This design was run with a modified .lib file in place of the original IHP SG13G2 PDK's. Gate delays, capacitances and power were changed (see the excerpt below), so these are not the results of the original IHP SG13G2. The PDK's .lef, .gds and wire RC files are unchanged.

`src/rtl/despejo_registradores.sv`:
```
// Register-bank dump engine: streams a header byte, then every register MSB-first
// to the UART TX byte interface over a valid/ready handshake.
module despejo_registradores #(
  parameter int          NUM_REGS  = 32,
  parameter logic [7:0]  CABECALHO = 8'hA5
) (
  input  logic        clock,
  input  logic        reset,
  input  logic        iniciar,
  output logic [4:0]  rs,
  input  logic [31:0] dado_rs,
  output logic [7:0]  tx_dado,
  output logic        tx_valido,
  input  logic        tx_pronto,
  output logic        ocupado,
  output logic        concluido
);

  typedef enum logic [2:0] {OCIOSO, CAB, CAPTURA, ENVIA, FIM} estado_t;

  localparam logic [4:0] ULTIMO = 5'(NUM_REGS - 1);

  estado_t     estado, estado_nxt;
  logic [4:0]  rs_nxt;
  logic [1:0]  i, i_nxt;
  logic [31:0] palavra, palavra_nxt;
  logic        transf;

  assign transf = tx_valido & tx_pronto;

  always_ff @(posedge clock) begin
    if (reset) begin
      estado  <= OCIOSO;
      rs      <= 5'd0;
      i       <= 2'd0;
      palavra <= 32'h0;
    end else begin
      estado  <= estado_nxt;
      rs      <= rs_nxt;
      i       <= i_nxt;
      palavra <= palavra_nxt;
    end
  end

  always_comb begin
    estado_nxt  = estado;
    rs_nxt      = rs;
    i_nxt       = i;
    palavra_nxt = palavra;
    tx_dado     = 8'h00;
    tx_valido   = 1'b0;
    ocupado     = 1'b1;
    concluido   = 1'b0;
    case (estado)
      OCIOSO: begin
        ocupado = 1'b0;
        if (iniciar) begin
          rs_nxt     = 5'd0;
          i_nxt      = 2'd0;
          estado_nxt = CAB;
        end
      end
      CAB: begin
        tx_dado   = CABECALHO;
        tx_valido = 1'b1;
        if (transf) estado_nxt = CAPTURA;
      end
      // rs has been stable since the previous transfer, so the bank read settles here
      CAPTURA: begin
        palavra_nxt = dado_rs;
        i_nxt       = 2'd0;
        estado_nxt  = ENVIA;
      end
      ENVIA: begin
        tx_valido = 1'b1;
        case (i)
          2'd0:    tx_dado = palavra[31:24];
          2'd1:    tx_dado = palavra[23:16];
          2'd2:    tx_dado = palavra[15:8];
          default: tx_dado = palavra[7:0];
        endcase
        if (transf) begin
          if (i != 2'd3) begin
            i_nxt = i + 2'd1;
          end else if (rs == ULTIMO) begin
            estado_nxt = FIM;
          end else begin
            rs_nxt     = rs + 5'd1;
            estado_nxt = CAPTURA;
          end
        end
      end
      // rs returns to 0 so the read port idles on register 0
      FIM: begin
        concluido  = 1'b1;
        rs_nxt     = 5'd0;
        estado_nxt = OCIOSO;
      end
      default: estado_nxt = OCIOSO;
    endcase
  end

endmodule
```
`config.mk`:
```
export PLATFORM = ihp-sg13g2
export DESIGN_NAME = despejo_registradores
export DESIGN_NICKNAME = d
export VERILOG_FILES = /design/src/rtl/despejo_registradores.sv
export SDC_FILE = /design/constraint.sdc
export NUM_CORES = 1
export LEC_CHECK = 0
export BUFFER_PORTS_ARGS = -buffer_cell sg13g2_buf_1
export CORE_AREA = 35 35 133 136
export DETAILED_ROUTE_END_ITERATION = 8
export DIE_AREA = 0 0 168 171
export GPL_TIMING_DRIVEN = 1
export LIB_FILES = /design/modified/sg13g2_stdcell_typ_1p20V_25C.lib
export PLACE_DENSITY = 0.78
export SLEW_MARGIN = 20
export SYNTH_ARGS = -nofsm -noshare
export SYNTH_HDL_FRONTEND = slang
export SYNTH_SLANG_ARGS = --single-unit
```
`constraint.sdc`:
```
create_clock -name clock -period 0.9 [get_ports clock]
set_input_delay 0.045 -clock clock [delete_from_list [all_inputs] [get_ports clock]]
set_output_delay 0.045 -clock clock [all_outputs]
set_load 0.03 [all_outputs]
```
`ihp-sg13g2_excerpts/config.mk`:
```
# Excerpt of ihp-sg13g2/config.mk
# The design's config.mk overrides what is set with ?=.
export DONT_USE_CELLS += \
sg13g2_lgcp_1 \
sg13g2_sighold \
sg13g2_slgcp_1 \
sg13g2_dfrbp_2
export CORE_MARGIN ?= 17.5
export PLACE_DENSITY ?= 0.65
export MIN_ROUTING_LAYER    ?= Metal2
export MAX_ROUTING_LAYER    ?= Metal5
```
`ihp-sg13g2_excerpts/tech.lef`:
```
# Excerpt of ihp-sg13g2/lef/sg13g2_tech.lef
LAYER Metal1
  TYPE ROUTING ;
  DIRECTION HORIZONTAL ;
  PITCH 0.42 ;
  WIDTH 0.16 ;
END Metal1
LAYER Metal2
  TYPE ROUTING ;
  DIRECTION VERTICAL ;
  PITCH 0.48 ;
  WIDTH 0.20 ;
END Metal2
LAYER Metal3
  TYPE ROUTING ;
  DIRECTION HORIZONTAL ;
  PITCH 0.42 ;
  WIDTH 0.20 ;
END Metal3
LAYER Metal4
  TYPE ROUTING ;
  DIRECTION VERTICAL ;
  PITCH 0.48 ;
  WIDTH 0.20 ;
END Metal4
LAYER Metal5
  TYPE ROUTING ;
  DIRECTION HORIZONTAL ;
  PITCH 0.42 ;
  WIDTH 0.20 ;
END Metal5
# Excerpt of ihp-sg13g2/lef/sg13g2_stdcell.lef
SITE CoreSite
  CLASS CORE ;
  SIZE 0.48 BY 3.78 ;
END CoreSite
```
`ihp-sg13g2_excerpts/setRC.tcl`:
```
# Excerpt of ihp-sg13g2/setRC.tcl
# kohm/um and pF/um, for estimates until the routed wires are extracted.
set_layer_rc -layer Metal2 -resistance 2.53519E-03 -capacitance 1.69121E-04
set_layer_rc -layer Metal3 -resistance 1.54329E-03 -capacitance 1.82832E-04
set_layer_rc -layer Metal4 -resistance 6.31424E-04 -capacitance 1.66454E-04
set_layer_rc -layer Metal5 -resistance 6.84051E-04 -capacitance 8.57431E-05
set_wire_rc -signal -resistance 2.07259E-03 -capacitance 1.73072E-04
set_wire_rc -clock -resistance 2.48603E-03 -capacitance 1.44812E-04
```
`ihp-sg13g2_excerpts/modified/cells.lib`:
```
/* modified .lib: these are not the original PDK's values */
/* Excerpt of the modified library that the flow read. It holds, for a selection of cell families,
   the type with the most instances after synthesis (run 1). It also covers part of the worst setup
   path after synthesis (run 1). Delay tables are given for some arcs of that path, cut to the rows
   and columns near its slews and loads. Where several tables fit an arc's edges, the slowest sets
   its delay; tables that set no delay on this path are left out. Further tables are examples, with
   their first few index points only. Other cells, attributes and tables are omitted. */
/* /design/modified/sg13g2_stdcell_typ_1p20V_25C.lib (modified) */
library (sg13g2_stdcell_typ_1p20V_25C) {
  delay_model : table_lookup;
  capacitive_load_unit (1,pf);
  leakage_power_unit : "1pW";
  time_unit : "1ns";
  voltage_unit : "1V";
  input_threshold_pct_fall : 50;
  input_threshold_pct_rise : 50;
  nom_voltage : 1.2;
  output_threshold_pct_fall : 50;
  output_threshold_pct_rise : 50;
  slew_lower_threshold_pct_fall : 20;
  slew_lower_threshold_pct_rise : 20;
  slew_upper_threshold_pct_fall : 80;
  slew_upper_threshold_pct_rise : 80;
  power_lut_template (POWER_7x7ds1) {
    variable_1 : input_transition_time;
    variable_2 : total_output_net_capacitance;
  }
  lu_table_template (TIMING_DELAY_7x7ds1) {
    variable_1 : input_net_transition;
    variable_2 : total_output_net_capacitance;
  }
  power_lut_template (passive_POWER_7x1ds1) {
    variable_1 : input_transition_time;
  }
  cell (sg13g2_a21o_1) {
    area : 12.7008;
    pin (X) {
      direction : "output";
      function : "((A1*A2)+B1)";
      max_capacitance : 0.3;
      timing () {
        related_pin : "A1";
        timing_sense : positive_unate;
        timing_type : combinational;
        when : "!B1";
        cell_rise (TIMING_DELAY_7x7ds1) {
          index_1 ("0.0186, 0.0966");
          index_2 ("0.001, 0.0234");
          values ( \
            "0.0718841, 0.134799", \
            "0.103812, 0.166839" \
          );
        }
      }
    }
    pin (A1) {
      direction : "input";
      capacitance : 0.00252735;
      rise_capacitance : 0.00252028;
      fall_capacitance : 0.00253443;
    }
    pin (A2) {
      direction : "input";
      capacitance : 0.00261083;
      rise_capacitance : 0.00265179;
      fall_capacitance : 0.00256985;
    }
    pin (B1) {
      direction : "input";
      capacitance : 0.00244742;
      rise_capacitance : 0.00250724;
      fall_capacitance : 0.0023876;
    }
  }
  cell (sg13g2_a21oi_1) {
    area : 9.072;
    cell_leakage_power : 128.214;
    pin (Y) {
      direction : "output";
      function : "!((A1*A2)+B1)";
      max_capacitance : 0.3;
      internal_power () {
        related_pin : "B1";
        rise_power (POWER_7x7ds1) {
          index_1 ("0.0186, 0.0966, 0.174");
          index_2 ("0.001, 0.0234");
          values ( \
            "0.00288826, 0.00346453", \
            "0.00281171, 0.00314401", \
            "0.00301004, 0.00304542" \
          );
        }
      }
    }
    pin (A1) {
      direction : "input";
      capacitance : 0.00280295;
      rise_capacitance : 0.00277691;
      fall_capacitance : 0.00282899;
    }
    pin (A2) {
      direction : "input";
      capacitance : 0.00283603;
      rise_capacitance : 0.00287911;
      fall_capacitance : 0.00279294;
    }
    pin (B1) {
      direction : "input";
      capacitance : 0.00267681;
      rise_capacitance : 0.00274238;
      fall_capacitance : 0.00261124;
    }
  }
  cell (sg13g2_a221oi_1) {
    area : 14.5152;
    pin (Y) {
      direction : "output";
      function : "!((A1*A2)+(B1*B2)+C1)";
      max_capacitance : 0.3;
      timing () {
        related_pin : "B1";
        timing_sense : negative_unate;
        timing_type : combinational;
        when : "(A1 * !A2 * B2 * !C1)";
        cell_fall (TIMING_DELAY_7x7ds1) {
          index_1 ("0.0186, 0.0966, 0.174");
          index_2 ("0.001, 0.0234");
          values ( \
            "0.0406718, 0.125083", \
            "0.0687393, 0.162752", \
            "0.0866058, 0.195996" \
          );
        }
      }
    }
    pin (A1) {
      direction : "input";
      capacitance : 0.00275889;
      rise_capacitance : 0.00273536;
      fall_capacitance : 0.00278242;
    }
    pin (A2) {
      direction : "input";
      capacitance : 0.0027923;
      rise_capacitance : 0.00283721;
      fall_capacitance : 0.0027474;
    }
    pin (B1) {
      direction : "input";
      capacitance : 0.00271981;
      rise_capacitance : 0.00271208;
      fall_capacitance : 0.00272755;
    }
    pin (B2) {
      direction : "input";
      capacitance : 0.00280915;
      rise_capacitance : 0.00286928;
      fall_capacitance : 0.00274902;
    }
    pin (C1) {
      direction : "input";
      capacitance : 0.00265599;
      rise_capacitance : 0.00272803;
      fall_capacitance : 0.00258394;
    }
  }
  cell (sg13g2_and2_1) {
    area : 9.072;
    cell_leakage_power : 129.353;
    pin (X) {
      direction : "output";
      function : "(A*B)";
      max_capacitance : 0.3;
    }
    pin (A) {
      direction : "input";
      capacitance : 0.00261884;
      rise_capacitance : 0.0026207;
      fall_capacitance : 0.00261696;
    }
    pin (B) {
      direction : "input";
      capacitance : 0.0026122;
      rise_capacitance : 0.00266718;
      fall_capacitance : 0.00255722;
    }
  }
  cell (sg13g2_and3_1) {
    area : 12.7008;
    pin (X) {
      direction : "output";
      function : "(A*B*C)";
      max_capacitance : 0.3;
      timing () {
        related_pin : "B";
        timing_sense : positive_unate;
        timing_type : combinational;
        cell_rise (TIMING_DELAY_7x7ds1) {
          index_1 ("0.0966, 0.174");
          index_2 ("0.001, 0.0234");
          values ( \
            "0.131079, 0.208029", \
            "0.154082, 0.232713" \
          );
        }
      }
    }
    pin (A) {
      direction : "input";
      capacitance : 0.00261179;
      rise_capacitance : 0.00260446;
      fall_capacitance : 0.00261911;
    }
    pin (B) {
      direction : "input";
      capacitance : 0.00258984;
      rise_capacitance : 0.00263323;
      fall_capacitance : 0.00254646;
    }
    pin (C) {
      direction : "input";
      capacitance : 0.00259815;
      rise_capacitance : 0.00265391;
      fall_capacitance : 0.0025424;
    }
  }
  cell (sg13g2_buf_1) {
    area : 7.2576;
    cell_leakage_power : 95.9758;
    pin (X) {
      direction : "output";
      function : "A";
      max_capacitance : 0.3;
      timing () {
        related_pin : "A";
        timing_sense : positive_unate;
        timing_type : combinational;
        cell_rise (TIMING_DELAY_7x7ds1) {
          index_1 ("0.0186, 0.0966");
          index_2 ("0.001, 0.0234");
          values ( \
            "0.0303175, 0.0703421", \
            "0.0506143, 0.0910291" \
          );
        }
      }
    }
    pin (A) {
      direction : "input";
      capacitance : 0.00255763;
      rise_capacitance : 0.00259078;
      fall_capacitance : 0.00252448;
    }
  }
  cell (sg13g2_dfrbpq_1) {
    area : 48.9888;
    cell_leakage_power : 418.623;
    pin (Q) {
      direction : "output";
      function : "IQ";
      max_capacitance : 0.3;
      timing () {
        related_pin : "CLK";
        timing_sense : non_unate;
        timing_type : rising_edge;
        cell_rise (TIMING_DELAY_7x7ds1) {
          index_1 ("0.0186, 0.0966");
          index_2 ("0.039, 0.0648");
          values ( \
            "0.174816, 0.22225", \
            "0.200068, 0.247266" \
          );
        }
      }
    }
    pin (CLK) {
      direction : "input";
      capacitance : 0.00301895;
      rise_capacitance : 0.00323659;
      fall_capacitance : 0.00276504;
      internal_power () {
        rise_power (passive_POWER_7x1ds1) {
          index_1 ("0.0186, 0.0966, 0.174");
          values ( \
            "0.0118201, 0.0114067, 0.011435" \
          );
        }
      }
    }
    pin (D) {
      direction : "input";
      capacitance : 0.00154739;
      rise_capacitance : 0.00153639;
      fall_capacitance : 0.00155839;
    }
    pin (RESET_B) {
      direction : "input";
      capacitance : 0.00554446;
      rise_capacitance : 0.00555528;
      fall_capacitance : 0.00553543;
    }
    ff (IQ,IQN) {
      clear : "RESET_B'";
      clocked_on : "CLK";
      next_state : "D";
    }
  }
  cell (sg13g2_inv_1) {
    area : 5.4432;
    cell_leakage_power : 39.062;
    pin (Y) {
      direction : "output";
      function : "!(A)";
      max_capacitance : 0.3;
      timing () {
        related_pin : "A";
        timing_sense : negative_unate;
        timing_type : combinational;
        cell_rise (TIMING_DELAY_7x7ds1) {
          index_1 ("0.0186, 0.0966");
          index_2 ("0.001, 0.0234, 0.039");
          values ( \
            "0.0146009, 0.0602768, 0.0909773", \
            "0.0282817, 0.0904391, 0.122363" \
          );
        }
      }
    }
    pin (A) {
      direction : "input";
      capacitance : 0.00375636;
      rise_capacitance : 0.00382415;
      fall_capacitance : 0.00368858;
    }
  }
  cell (sg13g2_mux4_1) {
    area : 38.1024;
    cell_leakage_power : 488.224;
    pin (X) {
      direction : "output";
      function : "(A0*(!S0*!S1))+(A1*(S0*!S1))+(A2*(!S0*S1))+(A3*(S0*S1))";
      max_capacitance : 0.3;
      timing () {
        related_pin : "A0";
        timing_sense : positive_unate;
        timing_type : combinational;
        cell_rise (TIMING_DELAY_7x7ds1) {
          index_1 ("0.0186, 0.0966, 0.174");
          index_2 ("0.001, 0.0234, 0.039");
          values ( \
            "0.0866206, 0.13682, 0.165149", \
            "0.107381, 0.157666, 0.186006", \
            "0.124742, 0.175624, 0.203977" \
          );
        }
      }
    }
    pin (A0) {
      direction : "input";
      capacitance : 0.0035893;
      rise_capacitance : 0.00364539;
      fall_capacitance : 0.00353321;
    }
    pin (A1) {
      direction : "input";
      capacitance : 0.00356006;
      rise_capacitance : 0.00361271;
      fall_capacitance : 0.00350743;
    }
    pin (A2) {
      direction : "input";
      capacitance : 0.00358755;
      rise_capacitance : 0.00364141;
      fall_capacitance : 0.0035337;
    }
    pin (A3) {
      direction : "input";
      capacitance : 0.00366722;
      rise_capacitance : 0.00371957;
      fall_capacitance : 0.00361486;
    }
    pin (S0) {
      direction : "input";
      capacitance : 0.0106409;
      rise_capacitance : 0.0126816;
      fall_capacitance : 0.0086003;
    }
    pin (S1) {
      direction : "input";
      capacitance : 0.00647328;
      rise_capacitance : 0.00654456;
      fall_capacitance : 0.00640201;
    }
  }
  cell (sg13g2_nand2_1) {
    area : 7.2576;
    cell_leakage_power : 64.184;
    pin (Y) {
      direction : "output";
      function : "!(A*B)";
      max_capacitance : 0.3;
      internal_power () {
        related_pin : "B";
        rise_power (POWER_7x7ds1) {
          index_1 ("0.0186, 0.0966");
          index_2 ("0.001, 0.0234");
          values ( \
            "0.00276214, 0.00297105", \
            "0.00254612, 0.00277829" \
          );
        }
      }
    }
    pin (A) {
      direction : "input";
      capacitance : 0.00274163;
      rise_capacitance : 0.00278126;
      fall_capacitance : 0.00270201;
    }
    pin (B) {
      direction : "input";
      capacitance : 0.00282921;
      rise_capacitance : 0.00294123;
      fall_capacitance : 0.00271719;
    }
  }
  cell (sg13g2_nand2b_1) {
    area : 9.072;
    pin (Y) {
      direction : "output";
      function : "!(!A_N*B)";
      max_capacitance : 0.3;
      timing () {
        related_pin : "A_N";
        timing_sense : positive_unate;
        timing_type : combinational;
        cell_fall (TIMING_DELAY_7x7ds1) {
          index_1 ("0.0186, 0.0966");
          index_2 ("0.001, 0.0234");
          values ( \
            "0.0350842, 0.0888642", \
            "0.0531205, 0.107233" \
          );
        }
      }
    }
    pin (A_N) {
      direction : "input";
      capacitance : 0.00213007;
      rise_capacitance : 0.00215849;
      fall_capacitance : 0.00210165;
    }
    pin (B) {
      direction : "input";
      capacitance : 0.0028741;
      rise_capacitance : 0.00298652;
      fall_capacitance : 0.00276169;
    }
  }
  cell (sg13g2_nor2_1) {
    area : 7.2576;
    cell_leakage_power : 59.7049;
    pin (Y) {
      direction : "output";
      function : "!(A+B)";
      max_capacitance : 0.3;
      timing () {
        related_pin : "A";
        timing_sense : negative_unate;
        timing_type : combinational;
        cell_rise (TIMING_DELAY_7x7ds1) {
          index_1 ("0.0186, 0.0966, 0.174");
          index_2 ("0.001, 0.0234");
          values ( \
            "0.0411089, 0.169459", \
            "0.0642984, 0.199959", \
            "0.0768986, 0.226572" \
          );
        }
      }
    }
    pin (A) {
      direction : "input";
      capacitance : 0.00425695;
      rise_capacitance : 0.00421705;
      fall_capacitance : 0.00429685;
    }
    pin (B) {
      direction : "input";
      capacitance : 0.00408668;
      rise_capacitance : 0.00418988;
      fall_capacitance : 0.00398348;
    }
  }
  cell (sg13g2_o21ai_1) {
    area : 9.072;
    cell_leakage_power : 145.636;
    pin (Y) {
      direction : "output";
      function : "!((A1+A2)*B1)";
      max_capacitance : 0.3;
      timing () {
        related_pin : "A1";
        timing_sense : negative_unate;
        timing_type : combinational;
        cell_rise (TIMING_DELAY_7x7ds1) {
          index_1 ("0.0186, 0.0966, 0.174");
          index_2 ("0.001, 0.0234");
          values ( \
            "0.0387681, 0.129704", \
            "0.055302, 0.148499", \
            "0.0660527, 0.164584" \
          );
        }
      }
    }
    pin (A1) {
      direction : "input";
      capacitance : 0.00397843;
      rise_capacitance : 0.00408773;
      fall_capacitance : 0.00386913;
    }
    pin (A2) {
      direction : "input";
      capacitance : 0.00394191;
      rise_capacitance : 0.0041625;
      fall_capacitance : 0.00372132;
    }
    pin (B1) {
      direction : "input";
      capacitance : 0.00378736;
      rise_capacitance : 0.00389355;
      fall_capacitance : 0.00368118;
    }
  }
  cell (sg13g2_or4_1) {
    area : 14.5152;
    cell_leakage_power : 165.065;
    pin (X) {
      direction : "output";
      function : "(A+B+C+D)";
      max_capacitance : 0.3;
      timing () {
        related_pin : "A";
        timing_sense : positive_unate;
        timing_type : combinational;
        cell_rise (TIMING_DELAY_7x7ds1) {
          index_1 ("0.0186, 0.0966, 0.174");
          index_2 ("0.001, 0.0234, 0.039");
          values ( \
            "0.0574175, 0.116612, 0.15417", \
            "0.0940355, 0.1531, 0.19067", \
            "0.119339, 0.179454, 0.216887" \
          );
        }
      }
    }
    pin (A) {
      direction : "input";
      capacitance : 0.00331245;
      rise_capacitance : 0.00332931;
      fall_capacitance : 0.00329559;
    }
    pin (B) {
      direction : "input";
      capacitance : 0.00319635;
      rise_capacitance : 0.00324128;
      fall_capacitance : 0.00315144;
    }
    pin (C) {
      direction : "input";
      capacitance : 0.00315442;
      rise_capacitance : 0.00321967;
      fall_capacitance : 0.00308918;
    }
    pin (D) {
      direction : "input";
      capacitance : 0.00304933;
      rise_capacitance : 0.00318281;
      fall_capacitance : 0.00291585;
    }
  }
  cell (sg13g2_tiehi) {
    area : 7.2576;
    cell_leakage_power : 35.4203;
    pin (L_HI) {
      direction : "output";
      function : "1";
    }
  }
}
```
# results with the modified .lib
After elaboration in Yosys (flattened, before gate mapping)
Index checks and enable logic that the tools add are counted.
- register bits after elaboration: 42
- output and inout bits: 16
- input port bits: 36
- logic and storage cells: 49
- reduce and logical (&&, ||, !) cells: 8
- muxes and demuxes: 20
- add/subtract/negate cells: 2
- equality and inequality tests: 14
- bitwise gates (word level): 1
- operator list (kind ; number):
    $pmux W8 S3 ; 1
    $mux W5 ; 4
    $pmux W8 S2 ; 1
    $mux W3 ; 5
    $pmux W5 S3 ; 1
    $ne A2 B2 Y1 const B ; 7
    $pmux W3 S4 ; 1
    $reduce_and A4 Y1 ; 2
    $eq A3 B2 Y1 const B ; 2
    $mux W2 ; 3
    $pmux W2 S3 ; 1
    $reduce_bool A3 Y1 ; 2
    $add A5 B1 Y5 const B ; 1
    $eq A5 B5 Y1 const B ; 1
    $reduce_and A5 Y1 ; 1
    $eq A3 B1 Y1 const B ; 1
    $eq A3 B3 Y1 const B ; 1
    $logic_not A3 Y1 ; 1
    $mux W1 ; 3
    $add A2 B1 Y2 const B ; 1
    $eq A2 B1 Y1 const B ; 1
    $eq A2 B2 Y1 const B ; 1
    $logic_not A2 Y1 ; 1
    $reduce_or A2 Y1 ; 1
    $and A1 B1 Y1 ; 1

Longest topological paths before layout
Gate-level depths: netlist (run 1).
- depth in word-level cells: 6
- depth in mapped cells: 7
- depth with buffers taken out: 5

Least setup slack after synthesis (run 1)
OpenSTA, ideal clock, no wires.
- kind: reg-to-reg
- start: reg rs[1]
- end: reg rs[3]
- data arrival time: 681 ps
- data required time: 820 ps
- setup slack: 139 ps
- stages on the path, launching flop included: 6
- period minus slack after synthesis: 761 ps
- setup time: 80 ps
- cells stage by stage: dfrbpq_1 > and3_1 > a21o_1 > a221oi_1 > nand2b_1 > a21oi_2
- cells in the longest elaborated chain, start to end: 5
- elaborated cells between the ends (all ways): 8
- classes of those cells: 1 x add/sub; 2 x eq/ne; 4 x mux; 1 x reduce/logical
- RTL lines (what ; RTL line ; RTL):
    start, declared ; 10 ; output logic [4:0] rs,
    start signal, assigned ; 39 ; rs <= rs_nxt;
    $add A5 B1 Y5 ; 88 ; rs_nxt = rs + 5'd1;
    $mux W5 ; 85 ; end else if (rs == ULTIMO) begin
    $mux W5 ; 83 ; if (i != 2'd3) begin
    $mux W5 ; 82 ; if (transf) begin
    $pmux W5 S3 ; 54 ; case (estado)
Several ways; a longest one is shown, not always the timed one. The select of a mux whose other input is x is not followed.
A chain may end at the register's enable or synchronous reset.

Worst setup path after layout (run 1)
- start: reg i[0]
- end: out tx_dado[6]
- cells in the longest elaborated chain, start to end: 3
- elaborated cells between the ends (all ways): 5
- classes of those cells: 2 x eq/ne; 2 x mux; 1 x reduce/logical
- RTL lines (what ; RTL line ; RTL):
    start, declared ; 25 ; logic [1:0] i, i_nxt;
    start signal, assigned ; 40 ; i <= i_nxt;
    $eq A2 B2 Y1, or another cell as far along ; 76 ; case (i)
    $pmux W8 S3 * ; 76 ;
    $pmux W8 S2 * ; 54 ;
    end, declared ; 12 ; output logic [7:0] tx_dado,
Mark *: on every way between the ends. The rest lies on a longest branch, timed or not.

The excerpt's cells in the synthesized netlist (run 1)
- instances and area (cell type ; number ; area (µm²)):
    nand2_1 ; 72 ; 522.5
    a21oi_1 ; 44 ; 399.2
    dfrbpq_1 ; 42 ; 2057.5
    o21ai_1 ; 12 ; 108.9
    inv_1 ; 12 ; 65.3
    nor2_1 ; 9 ; 65.3
    mux4_1 ; 8 ; 304.8
    buf_1 ; 8 ; 58.1
    and2_1 ; 4 ; 36.3
    a21o_1 ; 2 ; 25.4
    nand2b_1 ; 2 ; 18.1
    a221oi_1 ; 1 ; 14.5
    or4_1 ; 1 ; 14.5
    and3_1 ; 1 ; 12.7
    tiehi ; 1 ; 7.3
    other types (19) ; 35 ; 486.3
    total ; 254 ; 4196.7

Cell delays on the worst setup path before layout (run 1)
OpenSTA, ideal clock, no wires.
- kind: reg-to-reg
- clock arrival at the launching flip-flop: 0.0000 ns
- arcs (cell type ; timing arc ; transitions ; slew at the input (ns) ; fanout ; output load (pF) ; arc delay (ns) ; output arrival (ns)):
    dfrbpq_1 ; CLK -> Q ; rise -> rise ; 0.0000 ; 4 ; 0.0422 ; 0.1746 ; 0.1746
    and3_1 ; B -> X ; rise -> rise ; 0.1176 ; 6 ; 0.0182 ; 0.1967 ; 0.3713
    a21o_1 ; A1 -> X ; rise -> rise ; 0.0918 ; 3 ; 0.0100 ; 0.1272 ; 0.4985
    a221oi_1 ; B1 -> Y ; rise -> fall ; 0.0501 ; 2 ; 0.0060 ; 0.0716 ; 0.5701
    nand2b_1 ; A_N -> Y ; fall -> fall ; 0.0788 ; 1 ; 0.0056 ; 0.0600 ; 0.6301
    a21oi_2 ; A2 -> Y ; fall -> rise ; 0.0316 ; 1 ; 0.0015 ; 0.0509 ; 0.6810
- data arrival time: 0.6810 ns
- data required time: 0.8204 ns
- setup slack: 0.1394 ns

# results with the modified .lib
==> summary.md, run 1 <==
| Metric | Value |
|---|---|
| Fin cells | 375 |
| Metal4 usage | 0% |
| Delay-heaviest family, CP | buffers and inverters |
| Vias in the first global route | 2,091 |
| Hold_ws | 22.5 ps |
| Htree depth | 3 |
| GP Congestion | 0.512 |
| Setup Fix Bufs, Post-CTS | 0 |
| Number of well taps | 0 |
| Biggest cell delay along the critical path | 160 ps |
| Comb pwr share | 17.0% |
| Synth unique cells | 34 |
| Drt wl/cell | 23.7 µm |
| Worst setup path category | flop to output pin |
| Metal3 GRT Util | 6.99% |
| Run status | completed |
| Hold_buf cts | 0 |
| Die Span Y | 171 µm |
| Simple-Gate Fraction of Synth Area | 22.0% |
| Switching power | 964 µW |
| Synth warnings | 1 |
| Crit-path cells | buf_2 -> buf_1 -> mux4_1 -> nor2b_1 -> buf_1 |
| Placement Rows | 25 |
| Peak VDD IR | 14.4 mV |
| Routed Antenna Nets | 0 |
| Initial drt markers | 144 |
| Flops & latches, synth | 42 |
| Nets | 407 |
| Post-synth top area cell | dfrbpq_1 |
| Final setup fails | 0 |
| Final core occ | 54.6% |
| DR pass1 iterations | 4 |
| Rel. slew slack | 92.3% |
| Initial Utilization | 45.4% |
| Final worst path period need | 825 ps |
| Max_cap viols | 0 |
| Endpoint class of the critical path | output pin |
| Clk sink count | 42 |
| Worst Max-Slew Pin Slew | 193 ps |
| Final global-route overflow total | 0 |
| Count leader, synth | nand2_1 |
| # IOs | 52 |
| Crit path buffers/inverters | 3 |
| Int Power | 4.41 mW |
| Sequential area share after synthesis | 49.0% |
| Synthesized cell area | 4200 µm² |
| CP max-delay cell | mux4_1 |
| Static leakage | 184 nW |
| Largest net degree at the start of global routing | 9 |
| Setup crit start kind | flop |
| CTS tree | done |
| Die width | 168 µm |
| Root Buffer Master | buf_4 |
| PD cells | 1060 nW/µm² |
| Gate Count Post-Synth | 254 |
| Placed Cells | 360 |
| Diodes inserted | 0 |
| Fin Setup TNS | 0 ps |
| Top_reg_cell synth | dfrbpq_1 |
| Largest family of logic cells by synthesized area | simple AND/OR/NAND/NOR gates |
| Final period utilization | 91.7% |
| Max frequency | 1210 MHz |
| Synth area leaders | dfrbpq_1 (49%), nand2_1 (12%), a21oi_1 (9.5%) |
| # fillers | 540 |
| Crit path arrival time | 780 ps |
| Setup ws final | 74.6 ps |
| Layout Skew | 3.90 ps |
| Critical path fanouts, max | 7 |
| HPWL Detailed | 7.41 mm |
| Core area | 9250 µm² |
| CTS max path bufs | 2 |
| Clock power frac | 27.2% |
| Max-fanout violation count | 0 |
| Initial antenna violation count | 0 |
| Vias/cell | 5.40 |
| Via count | 2,026 |
| Crit-path most repeated cell | buf_1 |
| Area delta synth->final | 20.4% |
| Worst-skew pair later-pin latency | 130 ps |
| Mux cell area share after synthesis | 7.70% |
| Xor and xnor area share after synthesis | 0% |
| Share of cells above drive strength 1 | 8.00% |
| Top cell type's share of synthesized area | 49.0% |
| Compound-gate portion of the synthesized area | 14.1% |
| Layer with the highest usage | Metal2 |
| CTS Buf Count | 9 |
| Max Slew Vio Count | 0 |
| I/O Buffers | 51 |
| Metal2 usage | 10.3% |
| Hold Path Class | primary input to flop |
| First-pass GRT wire length | 13.7 mm |
| Sw frac | 18.0% |
| Residual DRC | 0 |
| RSZ-0062 raised after global routing | no |
| Synth top cells by count | nand2_1 (72), a21oi_1 (44), dfrbpq_1 (42) |
| Sequential share of power | 55.9% |
| Final Hold Viols | 0 |
| Clock slew at reported path FFs | 30 ps |
| Die area | 28,700 µm² |
| Syn avg cell area | 16.5 µm² |
| Total GRT Usage | 4.24% |
| Final WL | 8.89 mm |
| Pre-CTS setup slack | 71.3 ps |
| CP required | 850 ps |
-- kinds of logic after synthesis --
logic type             count (synthesis)
AND/OR/NAND/NOR                      111
flip-flops                            42
AO/OA/AOI/OAI                         62
multiplexers                           9
other                                  1
buffers and inverters                 29
-- cells in the final DEF, fill, tap and decap left out, types with 2 or more instances in the layout --
master,count
nand4_1,3
nand2b_1,2
nor2b_1,6
inv_1,12
nor2_2,2
buf_1,77
o21ai_1,12
buf_4,9
a21o_1,2
and2_2,2
nand3b_1,2
dfrbpq_1,42
tiehi,42
nor4_1,2
mux4_1,8
a21oi_1,44
a21oi_2,2
buf_2,11
nand2_1,72
nor2_1,9
and2_1,3
-- layer usage --
metal,wire length [µm],vias up
Metal5,0,-
Metal2,4340,876
Metal1,-,1101
Metal3,4270,49
Metal4,273,0
-- stage by stage --
step	area (µm²)	total power, mW
3_3_place_gp	4870	3.90
2_1_floorplan	4490	3.71
6_report	5050	5.37
3_5_place_dp	4870	3.93
5_1_grt	5050	5.57
4_1_cts	5050	5.41
-- area by class of cell --
class                   instances  area (µm²)  share of cell area (%)
flip-flops and latches         42        2060                    40.7
multi-input cells             182        1840                    36.4
repair buffers                 82         604                    12.0
tie cells                      42         305                    6.03
clock buffers                  15         185                    3.66
inverters                      12        65.3                    1.29
-- worst reg2reg max path, stage by stage (launching register included) --
cell	delay, ps
dfrbpq_1	160
buf_1	100
nand3b_1	70
a21o_1	120
a221oi_1	170
nand2b_1	70
a21oi_2	40
-- flip-flops by register name (all words and copies together), names as in the netlist --
name     count
palavra     32
rs           5
i            2
estado       3
-- power by group through the flow --
stage                     Combinational (mW)  Clock [mW]  Sequential [mW]
after floorplan                        0.706           0             3.01
after global placement                 0.888           0             3.02
after detailed placement               0.908           0             3.02
after CTS                              0.912        1.49             3.00
after global routing                   0.996        1.56             3.01
final                                  0.910        1.46             3.00
-- final timing paths --
kind,startpoint,slack (ps),cells after the start,end
worst max-delay path,i[0]$_SDFFE_PP0P_,70,5,tx_dado[6]
worst min-delay path,dado_rs[19],20,3,palavra[19]$_SDFFE_PP0P_
worst max register to register,estado[0]$_SDFFE_PP0P_,110,6,rs[3]$_SDFFE_PP0P_
worst min register to register,palavra[19]$_SDFFE_PP0P_,200,2,palavra[19]$_SDFFE_PP0P_
-- timing repair --
item	CTS	global route
resized for setup	0	2
endpoints found under the setup margin	0	3
hold endpoints to repair	0	0
Note: power is estimated with default switching activity, not from simulation.
==> inputs of run 2 (changes only) <==
Settings changed: CELL_PAD_IN_SITES_DETAIL_PLACEMENT set to 2, CELL_PAD_IN_SITES_GLOBAL_PLACEMENT set to 2, CORE_AREA 35 35 133 136 to 35 35 144 147, DIE_AREA 0 0 168 171 to 0 0 179 182, HOLD_SLACK_MARGIN set to 0.03, PLACE_DENSITY 0.78 to 0.91.
Clock period 0.9 ns to 0.8 ns, I/O delays scaled along.
# results with the modified .lib
==> run 2 against run 1 <==
Against the previous run:
- routed wire length grew 43%
- first-iteration DRC count fell by 9.0%
- register-to-register slack got worse by 80 ps
- cell area grew 13%
- worst setup slack worse by 47 ps
- die area is 13% higher
- flip-flop and latch count unchanged
- combinational power rose by 49%
- count of clock-buffer cells in the layout did not move
- non-clock buffer count is 39 higher
- critical endpoint is now i[0]$_SDFFE_PP0P_
- largest cell class unchanged
- highest routed layer is now Metal5
==> summary.md, run 2 (synthesis gave the netlist of run 1 again) <==
| Metric | Value |
|---|---|
| Worst-skew pair later-pin latency | 140 ps (was 130 ps) |
| Endpoint class of the critical path | flop (was output pin) |
| First-pass GRT wire length | 18.1 mm (was 13.7 mm) |
| Crit path buffers/inverters | 0 (was 3) |
| Share of cells above drive strength 1 | 12.3% (was 8.00%) |
| Diodes inserted | 0 (unchanged) |
| Core area | 11,500 µm² (was 9250 µm²) |
| Largest net degree at the start of global routing | 9 (unchanged) |
| CP required | 860 ps (was 850 ps) |
| Htree depth | 3 (unchanged) |
| Placed Cells | 365 (was 360) |
| Delay-heaviest family, CP | simple AND/OR/NAND/NOR gates (was buffers and inverters) |
| Die width | 179 µm (was 168 µm) |
| Final core occ | 49.5% (was 54.6%) |
| Critical path fanouts, max | 5 (was 7) |
| Die area | 32,600 µm² (was 28,700 µm²) |
| Hold Path Class | primary input to flop (unchanged) |
| # IOs | 52 (unchanged) |
| Worst setup path startpoint | estado[0]$_SDFFE_PP0P_ (was i[0]$_SDFFE_PP0P_) |
| Via count | 2,301 (was 2,026) |
| Terminus of the critical flop-to-flop path | i[0]$_SDFFE_PP0P_ (was rs[3]$_SDFFE_PP0P_) |
| Drt wl/cell | 30.7 µm (was 23.7 µm) |
| Reg with most FFs | palavra (unchanged) |
| Placement Rows | 28 (was 25) |
| Initial Utilization | 36.4% (was 45.4%) |
| Max-fanout violation count | 0 (unchanged) |
| HPWL Detailed | 8.64 mm (was 7.41 mm) |
| Total GRT Usage | 5.06% (was 4.24%) |
| Fin cells | 414 (was 375) |
| Regs by FF count | palavra: 32 flops, rs: 5 flops, estado: 3 flops (unchanged) |
| Cell area after layout | 5700 µm² (was 5050 µm²) |
| Nets | 446 (was 407) |
| R2r startpoint | estado[0]$_SDFFE_PP0P_ (unchanged) |
| Cells on worst reg2reg path | 4 (was 6) |
| CP max-delay cell | nor4_2 (was mux4_1) |
| Pre-CTS setup slack | 21.6 ps (was 71.3 ps) |
| Vias/cell | 5.56 (was 5.40) |
| Run status | completed (unchanged) |
| Initial antenna violation count | 0 (unchanged) |
| Initial drt markers | 131 (was 144) |
| GP Congestion | 0.506 (was 0.512) |
| Worst Max-Slew Pin Slew | 168 ps (was 193 ps) |
| Die Span Y | 182 µm (was 171 µm) |
| Worst setup path category | flop to flop (was flop to output pin) |
| Clock slew at reported path FFs | 30 ps (about the same) |
| CTS Buf Count | 9 (unchanged) |
| I/O Buffers | 51 (unchanged) |
| Vias in the first global route | 2,476 (was 2,091) |
| Residual DRC | 0 (unchanged) |
| Commonest non-fill, non-tap cell in the layout | nand2_1 (was buf_1) |
| Max frequency | 1300 MHz |
| PD cells | 1140 nW/µm² (was 1060 nW/µm²) |
| Static leakage | 255 nW (was 184 nW) |
| Max Slew Vio Count | 0 (unchanged) |
| Final Hold Viols | 0 (unchanged) |
| Rel. slew slack | 93.3% (was 92.3%) |
| Setup ws final | 27.8 ps (was 74.6 ps) |
| CTS tree | done (unchanged) |
| Max FFs per register | 32 (unchanged) |
| Number of well taps | 0 (unchanged) |
| CP endpoint | i[0]$_SDFFE_PP0P_ (was tx_dado[6]) |
| Area delta synth->final | 35.9% (was 20.4%) |
| CTS max path bufs | 2 (unchanged) |
| Final period utilization | 96.5% |
| Layout Skew | 5.71 ps (was 3.90 ps) |
| DR pass1 iterations | 4 (unchanged) |
| Biggest cell delay along the critical path | 200 ps (was 160 ps) |
| Final WL | 12.7 mm (was 8.89 mm) |
| Final setup fails | 0 (unchanged) |
| Peak VDD IR | 21.0 mV (was 14.4 mV) |
| Max_cap viols | 0 (unchanged) |
| WP depth | 4 (was 5) |
| Root Buffer Master | buf_4 (unchanged) |
| Flop2flop setup slack | 30 ps (was 110 ps) |
| Clk sink count | 42 (unchanged) |
| Final global-route overflow total | 0 (unchanged) |
| Area post-placement | 4920 µm² (was 4870 µm²) |
| Setup crit start kind | flop (unchanged) |
| Crit path arrival time | 830 ps (was 780 ps) |
| Final worst path period need | 772 ps |
| Commonest non-fill, non-tap cells in the layout | nand2_1 (72), buf_1 (69), a21oi_1 (42), tiehi (42), dfrbpq_1 (39) (was buf_1 (77), nand2_1 (72), a21oi_1 (44)) |
| Routed Antenna Nets | 0 (unchanged) |
| Crit-path cells | nor4_2 -> a21oi_2 -> and4_1 -> nor3_2 (was buf_2 -> buf_1 -> mux4_1 -> nor2b_1 -> buf_1) |
run 2: changes by cell type in the layout (fill, tap and decap cells not counted), sizes merged:
cell,before,now
buf,97,104
dlygate4sd3,0,32
run 2: layout make-up:
type / count / area [µm²]
tie cells: 42 / 305
clock buffers: 15 / 185
repair buffers: 121 / 1230
flip-flops and latches: 42 / 2060
multi-input cells: 182 / 1850
fillers: 753 / 5830
inverters: 12 / 65.3
run 2: through the flow:
step	TNS [ps]	hold slack (ps)	total power, mW
after floorplan	0	111	4.18
after global placement	0	147	4.46
after detailed placement	0	151	4.50
after CTS	0	30.9	6.40
after global routing	-8.33	46.5	6.72
final	0	48.3	6.48
run 2: how the worst min path moves through the flow:
stage / from / endpoint / slack (ps) / cells past startpoint
3_5_place_dp: dado_rs[20] / palavra[20]$_SDFFE_PP0P_ / 150 / 3
4_1_cts: reset / rs[3]$_SDFFE_PP0P_ / 30 / 2
2_1_floorplan: dado_rs[0] / palavra[0]$_SDFFE_PP0P_ / 110 / 2
3_3_place_gp: dado_rs[28] / palavra[28]$_SDFFE_PP0P_ / 150 / 3
6_report: reset / rs[3]$_SDFFE_PP0P_ / 50 / 2
5_1_grt: reset / rs[3]$_SDFFE_PP0P_ / 50 / 2
run 2: power breakdown:
| group | internal [mW] | switching [mW] |
|---|---|---|
| Combinational | 0.767 | 0.594 |
| Sequential | 3.30 | 0.0892 |
| Clock | 1.14 | 0.582 |
| Total | 5.21 | 1.27 |
run 2: layer usage:
layer,track usage (%),up-vias,wire [µm]
Metal5,0,-,7
Metal4,0.279,3,267
Metal3,7.29,38,5030
Metal2,13.3,1083,7380
Metal1,-,1177,-
run 2: timing repair:
| action | 4_1_cts | 5_1_grt |
|---|---|---|
| hold endpoints to repair | 32 | 0 |
| pin swaps | 0 | 1 |
| gates resized for setup | 4 | 19 |
| endpoints found under the setup margin | 5 | 13 |
| setup buffers | 0 | 2 |
| hold buffers | 32 | 0 |
run 2: worst register-to-register path: stages (launching register included):
cell	delay (ps)
dfrbpq_1	150
nor4_2	200
a21oi_2	100
and4_1	140
nor3_2	90
